==> src/rtl/nrzi_decoder_if.sv <==
// Bus between an NRZI line source and the decoder: bit strobe, line level,
// framing enable, decoded-bit stream and the valid/ready word holding register.
//   master: drives bit_en, line_in, frame_en, data_ready; observes the rest
//   slave : the decoder side (nrzi_decoder)
interface nrzi_decoder_if #(
  parameter int DATA_W = 8
);
  logic              bit_en;
  logic              line_in;
  logic              frame_en;
  logic              bit_out;
  logic              bit_out_valid;
  logic [DATA_W-1:0] data_out;
  logic              data_valid;
  logic              data_ready;
  logic              stuff_err;
  logic              overrun;

  modport master (
    output bit_en, line_in, frame_en, data_ready,
    input  bit_out, bit_out_valid, data_out, data_valid, stuff_err, overrun
  );

  modport slave (
    input  bit_en, line_in, frame_en, data_ready,
    output bit_out, bit_out_valid, data_out, data_valid, stuff_err, overrun
  );
endinterface

==> src/rtl/nrzi_decoder.sv <==
// NRZI receive decoder. A line toggle is a 1, a held level is a 0. On every
// bit_en strobe the line is compared with the previous sample, stuffed zeros
// (after STUFF_LEN consecutive ones) are removed, stuffing violations are
// flagged and data bits are assembled LSB-first into DATA_W-bit words that
// are offered through a single valid/ready holding register.
// Ports:
//   clk  - rising-edge clock
//   rst  - asynchronous active-high reset
//   bus  - nrzi_decoder_if.slave (bit_en, line_in, frame_en, data_ready in;
//          bit_out, bit_out_valid, data_out, data_valid, stuff_err, overrun out)
module nrzi_decoder #(
  parameter int DATA_W     = 8,
  parameter int STUFF_LEN  = 6,
  parameter bit STUFF_EN   = 1'b1,
  parameter bit INIT_LEVEL = 1'b0
) (
  input logic           clk,
  input logic           rst,
  nrzi_decoder_if.slave bus
);

  localparam int OW = $clog2(STUFF_LEN + 1);
  localparam int BW = $clog2(DATA_W);
  localparam logic [OW-1:0] ONES_MAX = OW'(STUFF_LEN);
  localparam logic [BW-1:0] BIT_LAST = BW'(DATA_W - 1);

  logic              r_prev_line;
  logic [OW-1:0]     r_ones_cnt;
  logic [BW-1:0]     r_bit_cnt;
  logic [DATA_W-1:0] r_shift;
  logic [DATA_W-1:0] r_data_out;
  logic              r_data_valid;
  logic              r_bit_out;
  logic              r_bit_out_valid;
  logic              r_stuff_err;
  logic              r_overrun;

  logic              w_dec;
  logic              w_at_stuff;
  logic              w_data_bit;
  logic              w_complete;
  logic [DATA_W-1:0] w_word;
  logic [OW-1:0]     w_ones_next;

  // Decode the current sample and classify it as stuff slot or data bit.
  always_comb begin
    w_dec       = bus.line_in ^ r_prev_line;
    w_at_stuff  = STUFF_EN && (r_ones_cnt == ONES_MAX);
    w_data_bit  = bus.bit_en && bus.frame_en && !w_at_stuff;
    w_complete  = w_data_bit && (r_bit_cnt == BIT_LAST);
    // Partial word with the current bit merged at its slot.
    w_word             = r_shift;
    w_word[r_bit_cnt]  = w_dec;
    // Ones counter saturates so it cannot wrap when unstuffing is disabled.
    if (!w_dec) begin
      w_ones_next = '0;
    end else if (r_ones_cnt == ONES_MAX) begin
      w_ones_next = r_ones_cnt;
    end else begin
      w_ones_next = r_ones_cnt + OW'(1);
    end
  end

  // Line tracking, unstuffing and word assembly.
  always_ff @(posedge clk or posedge rst) begin
    if (rst) begin
      r_prev_line     <= INIT_LEVEL;
      r_ones_cnt      <= '0;
      r_bit_cnt       <= '0;
      r_shift         <= '0;
      r_bit_out       <= 1'b0;
      r_bit_out_valid <= 1'b0;
      r_stuff_err     <= 1'b0;
    end else begin
      r_bit_out_valid <= 1'b0;
      r_stuff_err     <= 1'b0;
      // Line history is kept even while the deserializer is idle.
      if (bus.bit_en) begin
        r_prev_line <= bus.line_in;
      end
      if (!bus.frame_en) begin
        r_ones_cnt <= '0;
        r_bit_cnt  <= '0;
        r_shift    <= '0;
      end else if (bus.bit_en) begin
        if (w_at_stuff) begin
          r_ones_cnt <= '0;
          // A one in the stuff slot breaks the framing: drop the partial word.
          if (w_dec) begin
            r_stuff_err <= 1'b1;
            r_bit_cnt   <= '0;
            r_shift     <= '0;
          end
        end else begin
          r_ones_cnt      <= w_ones_next;
          r_bit_out       <= w_dec;
          r_bit_out_valid <= 1'b1;
          if (w_complete) begin
            r_bit_cnt <= '0;
            r_shift   <= '0;
          end else begin
            r_bit_cnt <= r_bit_cnt + BW'(1);
            r_shift   <= w_word;
          end
        end
      end
    end
  end

  // Holding register: load on completion when free or being drained,
  // otherwise report the lost word; clear on accept.
  always_ff @(posedge clk or posedge rst) begin
    if (rst) begin
      r_data_out   <= '0;
      r_data_valid <= 1'b0;
      r_overrun    <= 1'b0;
    end else begin
      r_overrun <= 1'b0;
      if (w_complete) begin
        if (!r_data_valid || bus.data_ready) begin
          r_data_out   <= w_word;
          r_data_valid <= 1'b1;
        end else begin
          r_overrun <= 1'b1;
        end
      end else if (r_data_valid && bus.data_ready) begin
        r_data_valid <= 1'b0;
      end
    end
  end

  assign bus.bit_out       = r_bit_out;
  assign bus.bit_out_valid = r_bit_out_valid;
  assign bus.data_out      = r_data_out;
  assign bus.data_valid    = r_data_valid;
  assign bus.stuff_err     = r_stuff_err;
  assign bus.overrun       = r_overrun;

endmodule

==> src/flat_wrapper.sv <==
// flat-port wrapper written by rule: the top's interface ports become plain ports
module nrzi_decoder_flat 
#(
  parameter int DATA_W     = 8,
  parameter int STUFF_LEN  = 6,
  parameter bit STUFF_EN   = 1'b1,
  parameter bit INIT_LEVEL = 1'b0
)
  (clk, rst, bus_bit_en, bus_line_in, bus_frame_en, bus_data_ready, bus_bit_out, bus_bit_out_valid, bus_data_out, bus_data_valid, bus_stuff_err, bus_overrun);
  nrzi_decoder_if #(.DATA_W(DATA_W)) bus_i ();
  input logic clk;
  input logic rst;
  input wire logic [$bits(bus_i.bit_en)-1:0] bus_bit_en;
  input wire logic [$bits(bus_i.line_in)-1:0] bus_line_in;
  input wire logic [$bits(bus_i.frame_en)-1:0] bus_frame_en;
  input wire logic [$bits(bus_i.data_ready)-1:0] bus_data_ready;
  output wire logic [$bits(bus_i.bit_out)-1:0] bus_bit_out;
  output wire logic [$bits(bus_i.bit_out_valid)-1:0] bus_bit_out_valid;
  output wire logic [$bits(bus_i.data_out)-1:0] bus_data_out;
  output wire logic [$bits(bus_i.data_valid)-1:0] bus_data_valid;
  output wire logic [$bits(bus_i.stuff_err)-1:0] bus_stuff_err;
  output wire logic [$bits(bus_i.overrun)-1:0] bus_overrun;
  assign bus_i.bit_en = bus_bit_en;
  assign bus_i.line_in = bus_line_in;
  assign bus_i.frame_en = bus_frame_en;
  assign bus_i.data_ready = bus_data_ready;
  assign bus_bit_out = bus_i.bit_out;
  assign bus_bit_out_valid = bus_i.bit_out_valid;
  assign bus_data_out = bus_i.data_out;
  assign bus_data_valid = bus_i.data_valid;
  assign bus_stuff_err = bus_i.stuff_err;
  assign bus_overrun = bus_i.overrun;
  nrzi_decoder #(.DATA_W(DATA_W), .STUFF_LEN(STUFF_LEN), .STUFF_EN(STUFF_EN), .INIT_LEVEL(INIT_LEVEL)) u_core (.clk(clk), .rst(rst), .bus(bus_i));
endmodule
==> config.mk <==
export PLATFORM = ihp-sg13g2
export DESIGN_NAME = nrzi_decoder_flat
export DESIGN_NICKNAME = d
export VERILOG_FILES = /design/src/rtl/nrzi_decoder_if.sv /design/src/rtl/nrzi_decoder.sv /design/src/flat_wrapper.sv
export SDC_FILE = /design/constraint.sdc
export NUM_CORES = 1
export LEC_CHECK = 0
export ABC_AREA = 1
export BUFFER_PORTS_ARGS = -buffer_cell sg13g2_buf_4
export CAP_MARGIN = 20
export CORE_MARGIN = 22
export CORE_UTILIZATION = 55
export CTS_BUF_LIST = sg13g2_buf_4 sg13g2_buf_8
export CTS_CLUSTER_DIAMETER = 200
export DETAILED_ROUTE_END_ITERATION = 8
export PLACE_DENSITY = 0.75
export REMOVE_ABC_BUFFERS = 1
export SLEW_MARGIN = 20
export SYNTH_ARGS = -nofsm -noshare
export SYNTH_HDL_FRONTEND = slang
export SYNTH_SLANG_ARGS = --single-unit
export TNS_END_PERCENT = 5
==> constraint.sdc <==
create_clock -name clk -period 2.05 [get_ports clk]
set_clock_uncertainty 0.15 [all_clocks]
set_input_delay 0 -clock clk [delete_from_list [all_inputs] [get_ports clk]]
set_output_delay 0 -clock clk [all_outputs]
set_load 0.005 [all_outputs]
==> summary.txt <==
=================================================================================
Cell total after placement .........................................          192
Type of destination of the critical path ...........................         flop
Warning count from the yosys run ...................................            1
Final Critical Period ..............................................     1.494 ns
Count of instances resized after the clock tree is built ...........            0
Crit path cell chain ............................................... dlygate4sd3_1 -> buf_4 -> inv_1 -> nand3_1 -> dlygate4sd3_1 -> o21ai_1 -> dlygate4sd3_1
Post-route fraction of the period consumed by the critical path ....       0.7289
Die Footprint ...................................................... 12,510 sq um
Pins over their slew limit .........................................            0
Distinct cell type count of the synthesized netlist ................           22
Design Power .......................................................     1.054 mW
Total negative slack for setup checks ..............................         0 ns
Startpoint of the most critical setup path .........................   bus_bit_en
Tapcell Cnt ........................................................            0
Number of sinks driven by the clock tree ...........................           28
Start point of the worst hold path ................................. u_core.r_shift[7]
Pre-Repair DR Iteration Count ......................................            4
Iter 0 DRT Violations ..............................................           64
# port buffers .....................................................           18
Most common cell type on the critical path ......................... sg13g2_dlygate4sd3_1
DRC violation count after routing ..................................            0
Path type of the worst setup path ..................................    in -> reg
Wire length after detailed routing .................................     4.243 mm
Length of routed Metal3 wiring .....................................     1.946 mm
Core area ..........................................................   4349 sq um
Share of the synthesized area in the top cell type .................       0.5415
Count of state elements after synthesis ............................           28
Number of instances in the synthesized netlist .....................          170
Congestion Overflow GR .............................................            0
Routed length on Metal4 ............................................        77 um
Die height .........................................................     111.9 um
Most frequent cell after synthesis ................................. sg13g2_nand2_1
Post-layout util ...................................................       0.6888
Top Layer Used .....................................................       Metal5
Number of post-CTS setup repair buffers ............................            0
Area added between synthesis and finish ............................       18.27%
Via count ..........................................................        1,185
Mean routed wirelength per cell ....................................     20.70 um
Timing-limited maximum frequency ...................................    669.2 MHz
Most frequent cells after synthesis ................................ sg13g2_nand2_1, sg13g2_dfrbpq_1, sg13g2_nand3_1, sg13g2_inv_1, sg13g2_o21ai_1
Number of fill cells ...............................................          207
Syn Area/Cell ......................................................  14.90 sq um
Setup repair after global routing missed its margin ................        false
Via count of the first global-routing pass .........................        1,189
Global-route wire length before repair .............................     6.984 mm
Data required time of the critical path ............................      1.98 ns
Clock tree from TritonCTS ..........................................         done
Reg2reg start ...................................................... u_core.r_ones_cnt[0]
Final GP Congestion ................................................       0.4869
Detail Route Antenna Nets ..........................................            0
Synth Cell Area ....................................................   2533 sq um
Fraction of the yosys area taken by sequential cells ...............       0.5415
Top area cells in the synthesized netlist .......................... sg13g2_dfrbpq_1, sg13g2_nand2_1, sg13g2_nand3_1
Routed length on Metal2 ............................................     2.216 mm
Arr. time, crit path ...............................................      1.42 ns
Flip-flop cell with the highest count after synthesis .............. sg13g2_dfrbpq_1
Inserted Clock Buffers .............................................            5
Root buffer selected by CTS ........................................ sg13g2_buf_4
Rel. slew slack ....................................................       0.8763
Post-Place Worst Slack .............................................    0.8020 ns
HP Class ...........................................................   reg -> reg
Clock slew seen by the registers of the worst setup and hold paths .      0.05 ns
Endpoints failing setup ............................................            0
H-tree level count .................................................            2
Highest net fanout along the worst path ............................            4
Critical Path Max Stage Delay ......................................      0.39 ns
Fin. Hold Viols ....................................................            0
HPWL reported at the end of detailed placement .....................     3.246 mm
Clock latency at the later pin of the worst-skew pair ..............      0.19 ns
Run status ......................................................... complete, no violations
Via/cell ratio .....................................................        5.780
Maximum number of pins on one net before global-route repair .......            9
Maximum VDD drop ...................................................     2.711 mV
Row Count ..........................................................           17
Startpoint kind of the worst setup timing path .....................    input pin
Initial core utilization ...........................................       0.5824
I/O pins ...........................................................           19
Buffer depth of the longest clock path .............................            2
Leak Pwr ...........................................................     103.1 nW
Actual transition at the worst max-transition pin ..................    0.3102 ns
Most area-hungry cell type in the Yosys netlist .................... sg13g2_dfrbpq_1
Worst path slowest cell ............................................ sg13g2_dlygate4sd3_1
Net count reported at finish .......................................          213
All-Layer GR Usage .................................................      0.05062
Number of max-cap violations .......................................            0
Worst setup margin .................................................    0.5558 ns
Max-fanout violation count .........................................            0
Number of antenna violations at the first check in global routing ..            0
Power per standard cell area ....................................... 351.7 nW/um^2
Final instance count without filler cells ..........................          205
Fraction of layout instances using a drive strength above 1 ........       0.1463
Diode count ........................................................            0
Die W ..............................................................     111.9 um
=================================================================================
==> cell type report <==
type / count / area, sq um / share of cell area
clock buffers: 5 / 72.58 / 0.02423
flip-flops and latches: 28 / 1372 / 0.4579
multi-input cells: 124 / 1023 / 0.3416
repair buffers: 34 / 450.0 / 0.1502
inverters: 14 / 78.02 / 0.02604
==> sequential cells by signal (all words and copies together), names as in the netlist <==
name,flops
u_core.bus.stuff_err,1
u_core.bus.data_valid,1
u_core.r_ones_cnt,3
u_core.bus.data_out,8
u_core.bus.bit_out_valid,1
u_core.r_shift,8
u_core.bus.bit_out,1
u_core.r_prev_line,1
u_core.r_bit_cnt,3
u_core.bus.overrun,1
==> path summary, 6_finish.rpt <==
| kind | endpoint | slack [ns] | cells after the start |
|---|---|---|---|
| max | u_core.r_ones_cnt[0] | 0.56 | 7 |
| min | u_core.r_shift[7] | 0.14 | 1 |
| max reg2reg | u_core.r_ones_cnt[0] | 0.65 | 4 |
| min reg2reg | u_core.r_shift[7] | 0.14 | 1 |
| max in group asynchronous | u_core.bus.data_out[1] | 0.82 | 5 |
| min in group asynchronous | u_core.bus.stuff_err | 0.38 | 3 |
==> cells in the final DEF, fill, tap and decap left out, types with 2 or more instances in the layout <==
| cell type | synthesis | routed |
|---|---|---|
| sg13g2_nand3_1 | 21 | 21 |
| sg13g2_nand2_1 | 71 | 71 |
| sg13g2_buf_1 | 1 | 8 |
| sg13g2_dlygate4sd3_1 | 0 | 8 |
| sg13g2_inv_1 | 13 | 13 |
| sg13g2_nor2_2 | 3 | 3 |
| sg13g2_buf_4 | 2 | 23 |
| sg13g2_nor3_1 | 3 | 3 |
| sg13g2_o21ai_1 | 9 | 9 |
| sg13g2_dfrbpq_1 | 28 | 28 |
| sg13g2_nand2b_1 | 2 | 2 |
| sg13g2_nor2_1 | 6 | 6 |
==> kinds of logic (layout without fill, tap and decap cells) <==
kind of cell	Yosys count	in the layout	share of synthesized area
xor gates and xnor gates	2	2	0.01146
muxes	1	1	0.007163
and+or+nand+nor	111	111	0.3496
DFF	28	28	0.5415
AOI/OAI and AO/OA	10	10	0.03582
buffers and inverters	18	53	0.05444
==> routing by layer <==
| layer | up-vias | GRT usage |
|---|---|---|
| Metal1 | 630 | - |
| Metal3 | 22 | 0.07873 |
| Metal4 | 2 | 0 |
| Metal5 | - | 0 |
| Metal2 | 531 | 0.1305 |
==> worst max-delay path: cells and delay by family <==
| kind | cells | cell delay [ns] |
|---|---|---|
| buf+inv | 5 | 1.31 |
| simple gates | 1 | 0.07 |
| compound gates | 1 | 0.04 |
==> repair_timing <==
item	in CTS	in global routing
endpoints found under the hold margin	15	0
endpoints found under the setup margin	0	0
hold buffers	8	0
==> metrics by stage <==
step	instance area, sq um	hold slack [ns]
after floorplan	2473	-0.04452
after global placement	2792	0.04025
after detailed placement	2792	0.04258
after CTS	2996	0.1406
after global routing	2996	0.1533
final	2996	0.1358
==> power by group <==
group	internal, mW	total (mW)	switching (mW)
Combinational	0.0381	0.0865	0.0484
Clock	0.0902	0.196	0.106
Sequential	0.758	0.771	0.0125
Total	0.887	1.05	0.167
Power figures use the tool's default switching activity.
